## src/rtl/riskbes_pkg.sv

```systemverilog
// Shared definitions for the riskbes 5-stage pipeline.
package riskbes_pkg;

    localparam int unsigned XLEN = 32;
    localparam logic [31:0] NOP_INSTR = 32'h0000_0013;

    typedef enum logic {
        StResetWait,
        StFetch
    } fetch_state_e;

endpackage

```

## src/rtl/fetch_fifo.sv

```systemverilog
// Synchronous FIFO of {pc, instr} pairs feeding the IF/ID register; flush empties it in one cycle.
module fetch_fifo #(
    parameter int unsigned Depth = 4,
    parameter int unsigned Width = 32
) (
    input  logic                   clk_i,
    input  logic                   rst_ni,
    input  logic                   flush_i,
    input  logic                   push_i,
    input  logic [Width-1:0]       push_pc_i,
    input  logic [Width-1:0]       push_instr_i,
    input  logic                   pop_i,
    output logic [$clog2(Depth):0] count_o,
    output logic                   empty_o,
    output logic [Width-1:0]       head_pc_o,
    output logic [Width-1:0]       head_instr_o
);

    localparam int unsigned AW = $clog2(Depth);

    logic [Width-1:0] r_pc_mem    [Depth];
    logic [Width-1:0] r_instr_mem [Depth];
    logic [AW-1:0]    r_rd_ptr;
    logic [AW-1:0]    r_wr_ptr;
    logic [AW:0]      r_count;

    always_ff @(posedge clk_i or negedge rst_ni) begin
        if (!rst_ni) begin
            r_rd_ptr <= '0;
            r_wr_ptr <= '0;
            r_count  <= '0;
        end else if (flush_i) begin
            r_rd_ptr <= '0;
            r_wr_ptr <= '0;
            r_count  <= '0;
        end else begin
            if (push_i) r_wr_ptr <= r_wr_ptr + AW'(1);
            if (pop_i)  r_rd_ptr <= r_rd_ptr + AW'(1);
            r_count <= r_count + (AW+1)'(push_i) - (AW+1)'(pop_i);
        end
    end

    // Storage needs no reset; validity is tracked by r_count alone.
    always_ff @(posedge clk_i) begin
        if (push_i && !flush_i) begin
            r_pc_mem[r_wr_ptr]    <= push_pc_i;
            r_instr_mem[r_wr_ptr] <= push_instr_i;
        end
    end

    assign count_o      = r_count;
    assign empty_o      = (r_count == '0);
    assign head_pc_o    = r_pc_mem[r_rd_ptr];
    assign head_instr_o = r_instr_mem[r_rd_ptr];

endmodule

```

## src/rtl/instruction_fetch_unit.sv

```systemverilog
// Fetch stage: issues in-order word requests under a credit limit, tags responses with their PC,
// buffers them for IF/ID and discards responses belonging to a stream killed by a redirect.
module instruction_fetch_unit #(
    parameter int unsigned        XLEN       = riskbes_pkg::XLEN,
    parameter logic [XLEN-1:0]    RESET_PC   = '0,
    parameter int unsigned        FIFO_DEPTH = 4
) (
    input  logic            clk_i,
    input  logic            rst_ni,
    input  logic            stall_i,
    input  logic            redirect_valid_i,
    input  logic [XLEN-1:0] redirect_pc_i,
    output logic            imem_req_valid_o,
    output logic [XLEN-1:0] imem_req_addr_o,
    input  logic            imem_req_ready_i,
    input  logic            imem_rsp_valid_i,
    input  logic [XLEN-1:0] imem_rsp_data_i,
    output logic            instr_valid_o,
    output logic [XLEN-1:0] instr_o,
    output logic [XLEN-1:0] pc_o
);

    import riskbes_pkg::*;

    localparam int unsigned CntW = $clog2(FIFO_DEPTH) + 1;

    fetch_state_e    r_state;
    fetch_state_e    w_state_next;
    logic [XLEN-1:0] r_fetch_pc;
    logic [XLEN-1:0] r_rsp_pc;
    logic [CntW-1:0] r_outstanding;
    logic [CntW-1:0] r_drop_cnt;
    logic [CntW-1:0] w_fifo_count;
    logic [CntW-1:0] w_in_flight;
    logic [CntW:0]   w_credit_sum;
    logic            w_req_hs;
    logic            w_rsp;
    logic            w_push;
    logic            w_pop;
    logic            w_fifo_empty;
    logic [XLEN-1:0] w_head_pc;
    logic [XLEN-1:0] w_head_instr;
    logic [XLEN-1:0] w_redirect_pc;

    always_ff @(posedge clk_i or negedge rst_ni) begin
        if (!rst_ni) r_state <= StResetWait;
        else         r_state <= w_state_next;
    end

    always_comb begin
        w_state_next = r_state;
        unique case (r_state)
            StResetWait: w_state_next = StFetch;
            StFetch:     w_state_next = StFetch;
            default:     w_state_next = StResetWait;
        endcase
    end

    // Credit covers buffered plus in-flight entries so a returning response always has room.
    assign w_credit_sum     = {1'b0, r_outstanding} + {1'b0, w_fifo_count};
    assign imem_req_valid_o = (r_state == StFetch) && (w_credit_sum < (CntW+1)'(FIFO_DEPTH));
    assign imem_req_addr_o  = r_fetch_pc;

    assign w_req_hs      = imem_req_valid_o && imem_req_ready_i;
    assign w_rsp         = imem_rsp_valid_i && (r_outstanding != '0);
    assign w_push        = w_rsp && !redirect_valid_i && (r_drop_cnt == '0);
    assign w_pop         = !w_fifo_empty && !stall_i && !redirect_valid_i;
    assign w_in_flight   = r_outstanding + CntW'(w_req_hs) - CntW'(w_rsp);
    assign w_redirect_pc = {redirect_pc_i[XLEN-1:2], 2'b00};

    always_ff @(posedge clk_i or negedge rst_ni) begin
        if (!rst_ni) begin
            r_fetch_pc    <= RESET_PC;
            r_rsp_pc      <= RESET_PC;
            r_outstanding <= '0;
            r_drop_cnt    <= '0;
        end else begin
            r_outstanding <= w_in_flight;
            if (redirect_valid_i) begin
                // Everything still in flight, including a request accepted now, is old-stream.
                r_fetch_pc <= w_redirect_pc;
                r_rsp_pc   <= w_redirect_pc;
                r_drop_cnt <= w_in_flight;
            end else begin
                if (w_req_hs) r_fetch_pc <= r_fetch_pc + XLEN'(4);
                if (w_push)   r_rsp_pc   <= r_rsp_pc + XLEN'(4);
                if (w_rsp && (r_drop_cnt != '0)) r_drop_cnt <= r_drop_cnt - CntW'(1);
            end
        end
    end

    fetch_fifo #(
        .Depth (FIFO_DEPTH),
        .Width (XLEN)
    ) u_fetch_fifo (
        .clk_i        (clk_i),
        .rst_ni       (rst_ni),
        .flush_i      (redirect_valid_i),
        .push_i       (w_push),
        .push_pc_i    (r_rsp_pc),
        .push_instr_i (imem_rsp_data_i),
        .pop_i        (w_pop),
        .count_o      (w_fifo_count),
        .empty_o      (w_fifo_empty),
        .head_pc_o    (w_head_pc),
        .head_instr_o (w_head_instr)
    );

    assign instr_valid_o = !w_fifo_empty;
    assign instr_o       = w_fifo_empty ? XLEN'(NOP_INSTR) : w_head_instr;
    assign pc_o          = w_fifo_empty ? '0 : w_head_pc;

`ifndef SYNTHESIS
    rsp_needs_outstanding: assert property (@(posedge clk_i) disable iff (!rst_ni)
        imem_rsp_valid_i |-> (r_outstanding != '0));
`endif

endmodule
```

## config.mk

```make
export PLATFORM = asap7
export DESIGN_NAME = instruction_fetch_unit
export DESIGN_NICKNAME = d
export VERILOG_FILES = /design/src/rtl/riskbes_pkg.sv /design/src/rtl/fetch_fifo.sv /design/src/rtl/instruction_fetch_unit.sv
export SDC_FILE = /design/constraint.sdc
export NUM_CORES = 1
export LEC_CHECK = 0
export BUFFER_PORTS_ARGS = -buffer_cell BUFx3_ASAP7_75t_R
export CAP_MARGIN = 20
export CORE_MARGIN = 1
export CORE_UTILIZATION = 52
export CORNER = WC
export CTS_CLUSTER_DIAMETER = 10
export DETAILED_ROUTE_END_ITERATION = 8
export PLACE_DENSITY = 0.76
export SLEW_MARGIN = 30
export SYNTH_ARGS = -nofsm -noshare
export SYNTH_HDL_FRONTEND = slang
export SYNTH_SLANG_ARGS = --single-unit
```

## constraint.sdc

```tcl
# times in ps, capacitances in fF
create_clock -name clk_i -period 520 [get_ports clk_i]
set_input_delay 78 -clock clk_i [delete_from_list [all_inputs] [get_ports clk_i]]
set_output_delay 78 -clock clk_i [all_outputs]
set_load 1 [all_outputs]
```

Word level (Yosys, flattened, before mapping)
Memory sizes are Yosys's and may differ from the RTL's.
Index checks and enable logic that the tools add are counted.
{ "op_classes": {"n_addsub": 10, "n_lt_le_gt_ge": 1, "n_mux": 15, "n_reduce_logical": 20} }
{ "ops": {"columns": ["operator", "count"], "rows": [
  ["$mux W32", 6],
  ["$add A32 B3 Y32 const B", 2],
  ["$logic_and A1 B1 Y1", 9],
  ["$mux W3", 3],
  ["$mux W2", 4],
  ["$reduce_bool A2 Y1", 4],
  ["$add A3 B1 Y3", 2],
  ["$logic_not A3 Y1", 2],
  ["$reduce_bool A3 Y1", 2],
  ["$sub A3 B1 Y3", 2],
  ["$add A2 B1 Y2 const B", 2],
  ["$add A3 B3 Y4", 1],
  ["$lt A4 B3 Y1 const B", 1],
  ["$logic_not A1 Y1", 3],
  ["$sub A3 B1 Y3 const B", 1],
  ["$mux W1", 2]
]} }
{ "word_totals": {"register_bits": 78, "mem_bits_rw": 256, "input_bits": 70, "output_inout_bits": 98, "wordCells": 56, "memories": 2} }
{ "memory_table": {"columns": ["memory", "words", "width", "read_ports", "rd_ports_with_merged_regs", "write_ports", "line_no", "rtl"], "rows": [
  ["u_fetch_fifo.r_instr_mem", 4, 32, 1, 0, 1, "fetch_fifo.sv:22", "logic [Width-1:0] r_instr_mem [Depth];"],
  ["u_fetch_fifo.r_pc_mem", 4, 32, 1, 0, 1, "fetch_fifo.sv:21", "logic [Width-1:0] r_pc_mem [Depth];"]
]} }

Longest topological paths before layout
Gate-level depths: netlist (run 1).
{ "depth": {"ltp_word": 7, "ltp_mapped": 10, "mapped_depth_nobuf": 8} }

Cells and area by module
Synthesis (run 1) repeated with hierarchy kept, for this count alone.
{ "unflattened": {"hier_cells": 2049, "hier_area_um2": 250.878} }
{ "by_module_without_submodules": {"columns": ["mod", "instances", "cells_each", "area_per_inst_um2", "seq_area_each_um2"], "rows": [
  ["fetch_fifo", 1, 1540, 185.049, 77.303],
  ["instruction_fetch_unit", 1, 509, 65.829, 25.398]
]} }

Worst setup path after synthesis (run 1)
Ideal clock, no wire load.
{ "synth_timing": {"path_kind": "reg-to-reg", "start": "register r_outstanding[1]", "end": "register r_drop_cnt[1]", "arrival_time_ps": 547.2, "required_ps": 485.6, "path_slack_ps": -61.6, "path_stages_with_launch": 10, "n_path_buf": 1, "period_less_slack_ps": 581.6, "cell_sequence": "DFFASRHQNx1 AOI211x1 OR5x1 BUFx2 OR3x1 NAND2x1 AND2x2 FAx1 NAND2x1 OA21x2"} }
{ "synth_between": {"elab_chain_len": 7, "elab_cells_between_ends": 11, "classes_between": "3 x add/sub; 1 x order compare; 1 x mux; 6 x reduce/logical"} }
{ "synth_lines": {"columns": ["item", "line_no", "rtl"], "rows": [
  ["start: declaration", "instruction_fetch_unit.sv:31", "logic [CntW-1:0] r_outstanding;"],
  ["start signal: assignment", "instruction_fetch_unit.sv:78", "r_outstanding <= w_in_flight;"],
  ["$add A3 B3 Y4", "instruction_fetch_unit.sv:60", "assign w_credit_sum = {1'b0, r_outstanding} + {1'b0, w_fifo_count};"],
  ["$lt A4 B3 Y1", "instruction_fetch_unit.sv:61", "assign imem_req_valid_o = (r_state == StFetch) && (w_credit_sum < (CntW+1)'(FIFO_DEPTH));"],
  ["$logic_and A1 B1 Y1", "instruction_fetch_unit.sv:61", null],
  ["$logic_and A1 B1 Y1", "instruction_fetch_unit.sv:64", "assign w_req_hs = imem_req_valid_o && imem_req_ready_i;"],
  ["$add A3 B1 Y3", "instruction_fetch_unit.sv:68", "assign w_in_flight = r_outstanding + CntW'(w_req_hs) - CntW'(w_rsp);"],
  ["$sub A3 B1 Y3", "instruction_fetch_unit.sv:68", null],
  ["$mux W3", "instruction_fetch_unit.sv:79", "if (redirect_valid_i) begin"],
  ["end signal: assignment", "instruction_fetch_unit.sv:83", "r_drop_cnt <= w_in_flight;"],
  ["end signal: assignment", "instruction_fetch_unit.sv:87", "if (w_rsp && (r_drop_cnt != '0)) r_drop_cnt <= r_drop_cnt - CntW'(1);"],
  ["end: declaration", "instruction_fetch_unit.sv:32", "logic [CntW-1:0] r_drop_cnt;"]
]} }
Parallel ways exist; a longest one is shown, timed or not.
A chain may end at the register's enable or synchronous reset.

Worst setup path in the final report (run 1)
{ "layout_timing": {"start": "register u_fetch_fifo.r_rd_ptr[0]", "end": "output instr_o[13]"} }
{ "layout_between": {"elab_chain_len": 2} }
{ "layout_lines": {"columns": ["item", "line_no", "rtl"], "rows": [
  ["start: declaration", "fetch_fifo.sv:23", "logic [AW-1:0] r_rd_ptr;"],
  ["start signal: assignment", "fetch_fifo.sv:38", "if (pop_i) r_rd_ptr <= r_rd_ptr + AW'(1);"],
  ["$mem_v2 Z4 W32", null, null],
  ["$mux W32", "instruction_fetch_unit.sv:110", "assign instr_o = w_fifo_empty ? XLEN'(NOP_INSTR) : w_head_instr;"],
  ["end: declaration", "instruction_fetch_unit.sv:19", "output logic [XLEN-1:0] instr_o,"]
]} }
No other way between the ends.

==> results of run 1 <==
## metrics by stage
stage	total power (W)	setup TNS (ps)	cell area (um^2)	setup WS, ps	hold slack [ps]
2_1_floorplan	0.001493	-104.5	235.4	-47.19	49.75
3_3_place_gp	0.001730	-77.69	253.0	-9.334	78.50
4_1_cts	0.002316	-2871	278.6	-52.03	0.6814
5_1_grt	0.002427	-3925	281.0	-67.55	0.1784
3_5_place_dp	0.001741	-183.2	253.0	-15.73	79.39
6_report	0.002348	-2647	281.0	-49.45	12.48
## flip-flops by register name, indices dropped and copies added, names as in the netlist
register	flops
u_fetch_fifo.r_rd_ptr	2
u_fetch_fifo.count_o	3
u_fetch_fifo.r_instr_mem	128
r_outstanding	3
r_state	1
u_fetch_fifo.r_wr_ptr	2
r_drop_cnt	3
u_fetch_fifo.r_pc_mem	120
r_rsp_pc	30
imem_req_addr_o	30
## synthesized netlist by cell type (2+ instances only)
| cell | number |
|---|---|
| DFFHQNx1 | 248 |
| NAND2x1 | 216 |
| INVx1 | 184 |
| AO21x1 | 159 |
| OA21x2 | 149 |
| AND2x2 | 137 |
| OA211x2 | 132 |
| BUFx2 | 129 |
| NOR2x1 | 82 |
| DFFASRHQNx1 | 74 |
| AOI21x1 | 49 |
| OR3x1 | 42 |
| XNOR2x2 | 28 |
| OR4x1 | 26 |
| OAI21x1 | 17 |
| OR2x2 | 16 |
| OR5x1 | 15 |
| AND3x1 | 13 |
| AO221x1 | 8 |
| XOR2x2 | 7 |
| AND4x1 | 6 |
| BUFx3 | 5 |
| AND5x1 | 4 |
| AOI211x1 | 4 |
| AO22x1 | 3 |
| AO31x2 | 3 |
| AO32x1 | 3 |
| NOR3x1 | 3 |
| AOI221x1 | 2 |
| BUFx6f | 2 |
| FAx1 | 2 |
| NAND3x1 | 2 |
## where the power goes
group	switching (W)	internal, W	total [W]
Clock	0.000203	0.000246	0.000449
Combinational	0.000425	0.000616	0.00104
Sequential	0.0000780	0.000775	0.000854
## cells by family (layout without fill, tap and decap cells)
kind of cell,count (synthesis),after routing,synth area share
other,2,79,0.0003771
buffers and inverters,322,682,0.07913
xor gates and xnor gates,36,36,0.02495
adders and majority gates,3,3,0.002325
DFF,322,322,0.4327
and+or+nand+nor,562,562,0.2179
AOI/OAI and AO/OA,531,531,0.2427
## final cells by class
class	count	area, um^2
Tap cell	154	4.491
Sequential cell	322	100.4
Timing Repair Buffer	428	41.19
Tie cell	79	3.455
Fill cell	2194	156.9
Clock inverter	7	0.4228
Clock buffer	62	8.850
Multi-Input combinational cell	1132	113.8
Inverter	185	8.413
## path summary, 6_finish.rpt
check / startpoint / to / slack [ps] / depth (start not counted)
worst max register to register: u_fetch_fifo.count_o[1] / r_drop_cnt[1] / -43 / 11
worst min register to register: u_fetch_fifo.r_pc_mem[0][15] / u_fetch_fifo.r_pc_mem[0][15] / 79 / 1
worst max-delay path: u_fetch_fifo.r_rd_ptr[0] / instr_o[13] / -49 / 7
max in group asynchronous: rst_ni / u_fetch_fifo.r_wr_ptr[0] / 417 / 5
worst min-delay path: redirect_pc_i[29] / r_rsp_pc[29] / 12 / 4
min in group asynchronous: rst_ni / imem_req_addr_o[18] / 25 / 5
## tightest hold or removal path: cells and delay by family
kind	cells	cell delay [ps]
AO/OA/AOI/OAI	1	27
buffers and inverters	2	48
AND/OR/NAND/NOR	1	29
## what timing repair did
item | in CTS | in global routing
cloned | 14 | 3
gates resized for setup | 109 | 26
setup endpoints to repair | 94 | 100
pin swaps | 13 | 7
hold buffers | 116 | 7
setup buffers | 22 | 6
hold endpoints to repair | 225 | 21
## per-layer routing
layer,vias up,share of wire,track usage
M1,6655,-,-
M2,9563,0.36,0.2679
M3,1132,0.50,0.2446
M4,143,0.11,0.03096
M5,0,0.024,0.02151
M6,0,0,0
M7,-,0,0
==> run metrics, run 1 <==
max-slew violation count 0; Post-DP HPWL roughly 3300 um; mapped cell area roughly 230 um^2; CP Capture Type primary output; Final period util 1.095; initial DRC count roughly 450; most used cell, CP BUFx6f; most frequent cells in the layout 248 x DFFHQNx1, 215 x NAND2x1, 199 x BUFx2, 184 x INVx1, 177 x BUFx3; Hold Path Class in2reg; DRC 0; full die area roughly 530 um^2; Slew headroom 0.4617; slowest stage delay, CP just under 90 ps; FFs w/ async S/R, synth 0.2298; worst path required time 442 ps; Clock Skew around 11 ps; Max Root-Sink Buffers 3; CTS Buf Count 42; final WL roughly 5200 um; post-layout min period roughly 570 ps; first-pass GRT wire length 8165 um; Synth Register Bits 322; Routed Antenna Nets 0; leading area contributor after synthesis DFFHQNx1; worst vdd ir ~4.1 mV; Yosys warnings 1; Nets approximately 2300; Core Area 437.8 um^2; Synth top area share 0.3117; register area share after synthesis 0.4327; Setup Crit Path Kind reg2out; Num Clock Sinks 322; P_leak 3702 nW; DR WL/cell 2.206 um; final non-filler cell total 2369; CTS tree done; final core occ 0.6417; CP Launch Type flip-flop; via count 17490; CTS root buffer BUFx4; Die W ~23 um; Initial Util 0.5298; failing checks setup timing; final setup margin -49.45 ps; largest net degree at the start of global routing between 50 and 60; ranking of synthesized cells by area DFFHQNx1 31%, DFFASRHQNx1 12%, NAND2x1 8.1%; number of max-cap violations 0; die height approximately 23 um; Least-Margin Pin Slew 172.3 ps; routed length on M4 just under 600 um; via density per instance about 7.4; status complete, but fails checks; CP cell instances BUFx6f -> BUFx10 -> BUFx6f -> NAND2x1 -> OA211x2 -> OA21x2 -> BUFx3; Largest delay share family, worst path buffers and inverters; average cell area after synthesis between 0.1 and 0.15 um^2; Ports 168; max frequency 1.756 GHz; share of layout cells above drive strength 1 0.4415; Arrival @ worst endpoint ~500 ps; GPL Wtd Cong ~0.56; area grow syn2layout 21.12%; RSZ-0062 raised after global routing yes; Pre-antenna DRT Iters 4; # H-tree levels 2; Power Dens Cells 8356 nW/um^2; final setup violation count 65; Clk pin slew, worst setup/hold paths between 20 and 25 ps; Row Count a little under 80; CP bufs+invs 4; WL M3 2624 um; most common cell after layout, fill and taps aside DFFHQNx1; n_diodes 0; Most used DFF post-synth DFFHQNx1; Critical Path Fanout Max 7; Skew-Pair Late Insertion Delay 148 ps; Final Hold Viols 0; Synth cell types 40; Crit-path slowest cell DFFASRHQNx1; gr ovfl total 0; vias in the first global route approximately 16000; All-Layer GR Usage 0.1162; Synth Instances approximately 1800; IO buf count between 150 and 200; placed cells between 2000 and 2500; wire length on M2 between 1500 and 2000 um
Power figures use the tool's default switching activity.
==> run 2: changes to the inputs <==
- CORE_ASPECT_RATIO: not set -> 1.5
- CORE_UTILIZATION: 52 -> 50
- PLACE_DENSITY: 0.76 -> 0.73
==> run 2 against run 1 <==
The run still ends with setup timing unresolved. Highest routed layer unchanged. Sequential share of layout area increased by 0.11 points. Global-route usage decreased by 0.67 points. Combinational power increased by 6%. Setup slack improved by 13 ps. Clock skew increased by 0.81 ps. Critical path depth unchanged.
==> run metrics, run 2 (synthesis results as in run 1) <==
status complete, but fails checks; failing checks setup timing; reg2reg path depth 9 (-2); Setup Crit Path Kind reg2out; smallest hold slack 2.702 ps (-9.779 ps); # H-tree levels 1 (-1); All-Layer GR Usage 0.1096 (-0.006674); first-pass GRT wire length 7979 um (-2.3%); worst flop-to-flop path startpoint r_outstanding[1]; area grow syn2layout 20.76%; Nets 2195 (-3.0%); P_leak 3774 nW (+1.9%); number of max-cap violations 0 (unchanged); Psw 0.0007272 W (+2.9%); Post-DP HPWL 3275 um (-1.0%); Final Hold Viols 0 (unchanged); DR WL/cell 2.258 um (+2.4%); combinational cell fraction of total power 0.468 (+0.023); CP Launch Type flip-flop; worst path required time 442 ps (about the same); Slew headroom 0.4436 (-0.01804); CTS tree done; Reg-to-Reg End r_drop_cnt[1]; Row Count 97 (+26%); final setup margin -36.40 ps (+13.05 ps); Num Clock Sinks 322 (unchanged); largest net degree at the start of global routing 67 (+18%); sequential share of power 0.363 (about the same); Pre-antenna DRT Iters 4 (unchanged); Clock Skew 11.78 ps (+0.8115 ps); share of layout cells above drive strength 1 0.4233 (-0.01819); post-layout min period 556.4 ps (-13.05 ps); worst vdd ir 4.105 mV (+1.0%); FILL cells 2313 (+5.4%); via count 16880 (-3.5%); min-delay src redirect_pc_i[29]; max frequency 1.797 GHz (+2.3%); Final period util 1.070 (-0.02510); internal power 0.001625 W (-0.74%); Arrival @ worst endpoint 478 ps (-13 ps); max-slew violation count 0 (unchanged); Hold Path Sink r_rsp_pc[29]; Clock Power Share 0.170 (-0.021); RSZ-0062 raised after global routing yes; CP Capture Type primary output; Critical Path Fanout Max 8 (+1); Largest Register u_fetch_fifo.r_instr_mem; Power Dens Cells 8411 nW/um^2 (+0.67%); Least-Margin Pin Slew 178.0 ps (+5.773 ps); die height 28.38 um (+23%); max FFs per register 128 (unchanged); Ports 168 (unchanged); GPL Wtd Cong 0.5594 (about the same); full die area 555.9 um^2 (+4.0%); via density per instance 7.252 (-1.8%); n_diodes 0 (unchanged); sw frac 0.3086 (+0.007637); Clk pin slew, worst setup/hold paths 29 ps (+7 ps); Skew-Pair Late Insertion Delay 125 ps (-22 ps); Max Root-Sink Buffers 3 (unchanged); initial DRC count 319 (-30%); final WL 5254 um (+0.56%); WHS Path Cells 3 (-1); Die W 19.59 um (-15%); vias in the first global route 15630 (-2.9%); biggest regs u_fetch_fifo.r_instr_mem: 128 flops, u_fetch_fifo.r_pc_mem: 120 flops; Hold Path Class in2reg; final setup violation count 67 (+3.1%); CTS Buf Count 18 (-57%); Initial Util 0.5047 (-0.02513); most frequent cells in the layout 248 x DFFHQNx1, 210 x NAND2x1, 180 x INVx1, 171 x BUFx3, 159 x AO21x1; CTS root buffer BUFx8; Core Area 459.6 um^2 (+5.0%); DRC 0 (unchanged); post-place instance area 254.9 um^2 (+0.76%); IO buf count 161 (unchanged); setup slack, reg-to-reg -32 ps (+11 ps); most common cell after layout, fill and taps aside DFFHQNx1; Routed Antenna Nets 0 (unchanged); total power draw 0.002356 W (+0.37%); fin area 280.1 um^2 (-0.30%); gr ovfl total 0 (unchanged)
run 2: power by group through the flow:
| stage | clock network [W] | registers (W) | logic [W] |
|---|---|---|---|
| after floorplan | 0 | 0.000871 | 0.000622 |
| after global placement | 0 | 0.000871 | 0.000860 |
| after global routing | 0.000418 | 0.000861 | 0.00115 |
| final | 0.000400 | 0.000855 | 0.00110 |
| after detailed placement | 0 | 0.000873 | 0.000870 |
| after CTS | 0.000401 | 0.000854 | 0.000995 |
run 2: routing by layer:
layer | global-route usage | vias to the layer above | wire [um]
M7 | 0 | - | 0
M6 | 0 | 0 | 0
M5 | 0.01495 | 0 | 92
M4 | 0.02205 | 91 | 500
M3 | 0.2425 | 943 | 2724
M2 | 0.2499 | 9336 | 1937
M1 | - | 6505 | -
run 2: how the worst max path moves through the flow:
stage	cells past startpoint	start	slack, ps	endpoint
floorplan	9	r_outstanding[1]	-47	r_drop_cnt[1]
global placement	9	r_outstanding[1]	-13	r_drop_cnt[1]
detailed placement	9	r_outstanding[1]	-13	r_drop_cnt[1]
CTS	7	u_fetch_fifo.r_rd_ptr[0]	-35	instr_o[0]
global route	9	r_outstanding[1]	-51	r_drop_cnt[1]
finish	7	u_fetch_fifo.r_rd_ptr[0]	-36	instr_o[4]
run 2: metrics by stage:
step	instances	util	setup WS (ps)	setup TNS [ps]
5_1_grt	2327	0.6095	-51.30	-2661
3_3_place_gp	2178	0.5546	-12.59	-19.47
3_5_place_dp	2178	0.5546	-13.20	-20.19
6_report	2327	0.6095	-36.40	-1767
4_1_cts	2294	0.5952	-35.10	-1584
2_1_floorplan	1855	-	-47.19	-104.5
run 2: cell type report:
cell class | instances | area, um^2 | area share
Multi-Input combinational cell | 1132 | 113.8 | 0.4064
Tap cell | 194 | 5.657 | 0.02019
Sequential cell | 322 | 100.4 | 0.3583
Timing Repair inverter | 2 | 0.1604 | 0.0005725
Inverter | 185 | 8.398 | 0.02998
Clock inverter | 7 | 0.8894 | 0.003175
Tie cell | 79 | 3.455 | 0.01233
Clock buffer | 23 | 6.109 | 0.02181
Timing Repair Buffer | 383 | 41.26 | 0.1473
run 2: what timing repair did:
item,CTS,global route
gates resized for setup,124,67
endpoints found under the setup margin,74,122
pin swaps,4,15
gates cloned,19,15
setup buffers,16,13
hold buffers,51,4
hold endpoints to repair,133,9
run 2: critical path, cell delays in order, from the launching register on:
cell	delay, ps
DFFASRHQNx1	87
BUFx6f	45
BUFx12f	38
BUFx12f	29
NAND2x1	12
OA211x2	54
OR3x1	50
BUFx3	31
==> run 3: changes to the inputs <==
- PLACE_DENSITY: 0.73 -> 0.82
- SKIP_LAST_GASP: not set -> 1
==> run 3 against run 2 <==
The flow still finishes with violations (setup timing). Clock power is 6.8% higher. Clock skew up 1.1 ps. Largest cell class unchanged. Utilization is 1.7 points lower. Critical path depth shrank 1. Non-clock buffer count decreased by 33. Final area decreased by 2.8%. Combinational power down 12%.
==> run metrics, run 3 (synthesis results as in run 1) <==
status complete, but fails checks; failing checks setup timing; final setup margin -45.11 ps (-8.711 ps); max-slew violation count 0 (unchanged); Num Clock Sinks 322 (unchanged); worst vdd ir 2.850 mV (-31%); Clock Skew 12.89 ps (+1.113 ps); largest net degree at the start of global routing 61 (-9.0%); Reg-to-Reg End r_drop_cnt[1]; Skew-Pair Late Insertion Delay 127 ps (+2 ps); worst flop-to-flop path startpoint r_outstanding[1]; max FFs per register 128 (unchanged); P_leak 3551 nW (-5.9%); max frequency 1.770 GHz (-1.5%); smallest hold slack 1.261 ps (-1.441 ps); worst path required time 442 ps (about the same); Arrival @ worst endpoint 487 ps (+9 ps); Largest Register u_fetch_fifo.r_instr_mem; Ports 168 (unchanged); placed cells 2181 (+0.14%); Core Area 459.6 um^2 (unchanged); Pre-antenna DRT Iters 4 (unchanged); FILL cells 2241 (-3.1%); Nets 2161 (-1.5%); Post-DP HPWL 3345 um (+2.1%); full die area 555.9 um^2 (unchanged); WL M3 2691 um (-1.2%); Initial Util 0.5047 (unchanged); initial DRC count 306 (-4.1%); Setup Crit Path Kind reg2out; Die W 19.59 um (unchanged); biggest regs u_fetch_fifo.r_instr_mem: 128 flops, u_fetch_fifo.r_pc_mem: 120 flops; via density per instance 7.285 (+0.46%); Least-Margin Pin Slew 195.5 ps (+17.50 ps); CP Launch Type flip-flop; share of layout cells above drive strength 1 0.4131 (-0.01021); die height 28.38 um (unchanged); Row Count 97 (unchanged); via count 16720 (-0.92%); Slew headroom 0.3890 (-0.05468); Critical path origin u_fetch_fifo.r_rd_ptr[0]; Power Dens Cells 8273 nW/um^2 (-1.6%); setup slack, reg-to-reg -15 ps (+16 ps); CP Capture Type primary output; vias in the first global route 15700 (+0.44%); gr ovfl total 0 (unchanged); Max Root-Sink Buffers 3 (unchanged); final WL 5074 um (-3.4%); Critical Path Fanout Max 39 (+31); post-layout min period 565.1 ps (+8.711 ps); Final period util 1.087 (+0.01675); n_diodes 0 (unchanged); Hold Path Class in2async; # H-tree levels 1 (unchanged); most frequent cells in the layout 248 x DFFHQNx1, 213 x NAND2x1, 180 x INVx1, 179 x BUFx3, 159 x AO21x1; reg2reg path depth 9 (unchanged); area grow syn2layout 17.42%; Clk pin slew, worst setup/hold paths 25 ps (-4 ps); GPL Wtd Cong 0.5428 (-3.0%); most common cell after layout, fill and taps aside DFFHQNx1; number of max-cap violations 0 (unchanged); CTS root buffer BUFx8; DR WL/cell 2.211 um (-2.1%); Crit-path slowest cell DFFASRHQNx1; Final Hold Viols 0 (unchanged); CP cell instances BUFx6f -> BUFx12 -> NAND2x1 -> OA211x2 -> OA21x2 -> BUFx3; wire length on M2 1781 um (-8.1%); DRC 0 (unchanged); All-Layer GR Usage 0.1088 (-0.0007729); RSZ-0062 raised after global routing yes; setup TNS -1697 ps (+69.82 ps); routed length on M4 508 um (+1.6%); IO buf count 161 (unchanged); CTS tree done; CTS Buf Count 18 (unchanged); final non-filler cell total 2295 (-1.4%); final setup violation count 63 (-6.0%); first-pass GRT wire length 7957 um (-0.28%); slowest stage delay, CP 93 ps (+6 ps); Routed Antenna Nets 0 (unchanged)
run 3: changes by cell type in the layout (fill, tap and decap cells not counted), moves of 2 or more:
cell	change
BUFx6f	-6
BUFx5	+2
BUFx24	+2
BUFx3	+8
BUFx12f	-30
NAND2x1	+3
INVx5	-3
BUFx2	-9
INVx2	+3
NAND2x2	-3
run 3: stage by stage:
stage          worst slack, ps  instance area, um^2  power [W]  utilization
5_1_grt                 -48.34                272.4   0.002324       0.5926
6_report                -45.11                272.4   0.002253       0.5926
4_1_cts                 -34.12                271.3   0.002243       0.5903
3_5_place_dp            -17.81                255.3   0.001746       0.5555
3_3_place_gp            -14.49                255.3   0.001732       0.5555
2_1_floorplan           -47.19                235.4   0.001493            -
run 3: final cells by class:
class	instances	area (um^2)	share of cell area
clock buffer	24	6.940	0.02548
clock inverter	8	0.8019	0.002944
inverter	185	8.325	0.03056
tie	79	3.455	0.01269
timing repair inverter	1	0.07290	0.0002676
multi-input combinational	1132	113.5	0.4167
timing repair buffer	350	33.26	0.1221
sequential	322	100.4	0.3685
tap	194	5.657	0.02077
run 3: critical path, delay by kind of cell, from the launching register on:
| kind | cells | cell delay (ps) |
|---|---|---|
| buf+inv | 3 | 119 |
| flops | 1 | 93 |
| compound gates | 2 | 77 |
| simple gates | 1 | 40 |
run 3: worst max-delay path by stage:
stage,end,slack [ps]
after floorplan,r_drop_cnt[1],-47
after global placement,r_drop_cnt[1],-14
after detailed placement,r_drop_cnt[1],-18
after CTS,instr_o[1],-34
after global routing,instr_o[29],-48
final,instr_o[26],-45
run 3: routing by layer:
metal	GRT usage	share of wire
M2	0.2372	0.35
M3	0.2482	0.53
M4	0.02177	0.10
M5	0.01714	0.018
M6	0	0
M7	0	0
run 3: repair_timing:
action / CTS / global route
pin swaps: 7 / 6
cloned: 9 / 3
setup buffers: 19 / 0
hold buffers: 50 / 2
setup endpoints to repair: 67 / 69
gates resized for setup: 61 / 20
hold endpoints to repair: 125 / 3
run 3: power by group:
group / leakage, nW / switching, W / internal (W)
combinational: 2490 / 0.000412 / 0.000558
clock: 160 / 0.000200 / 0.000227
sequential: 897 / 0.0000783 / 0.000775
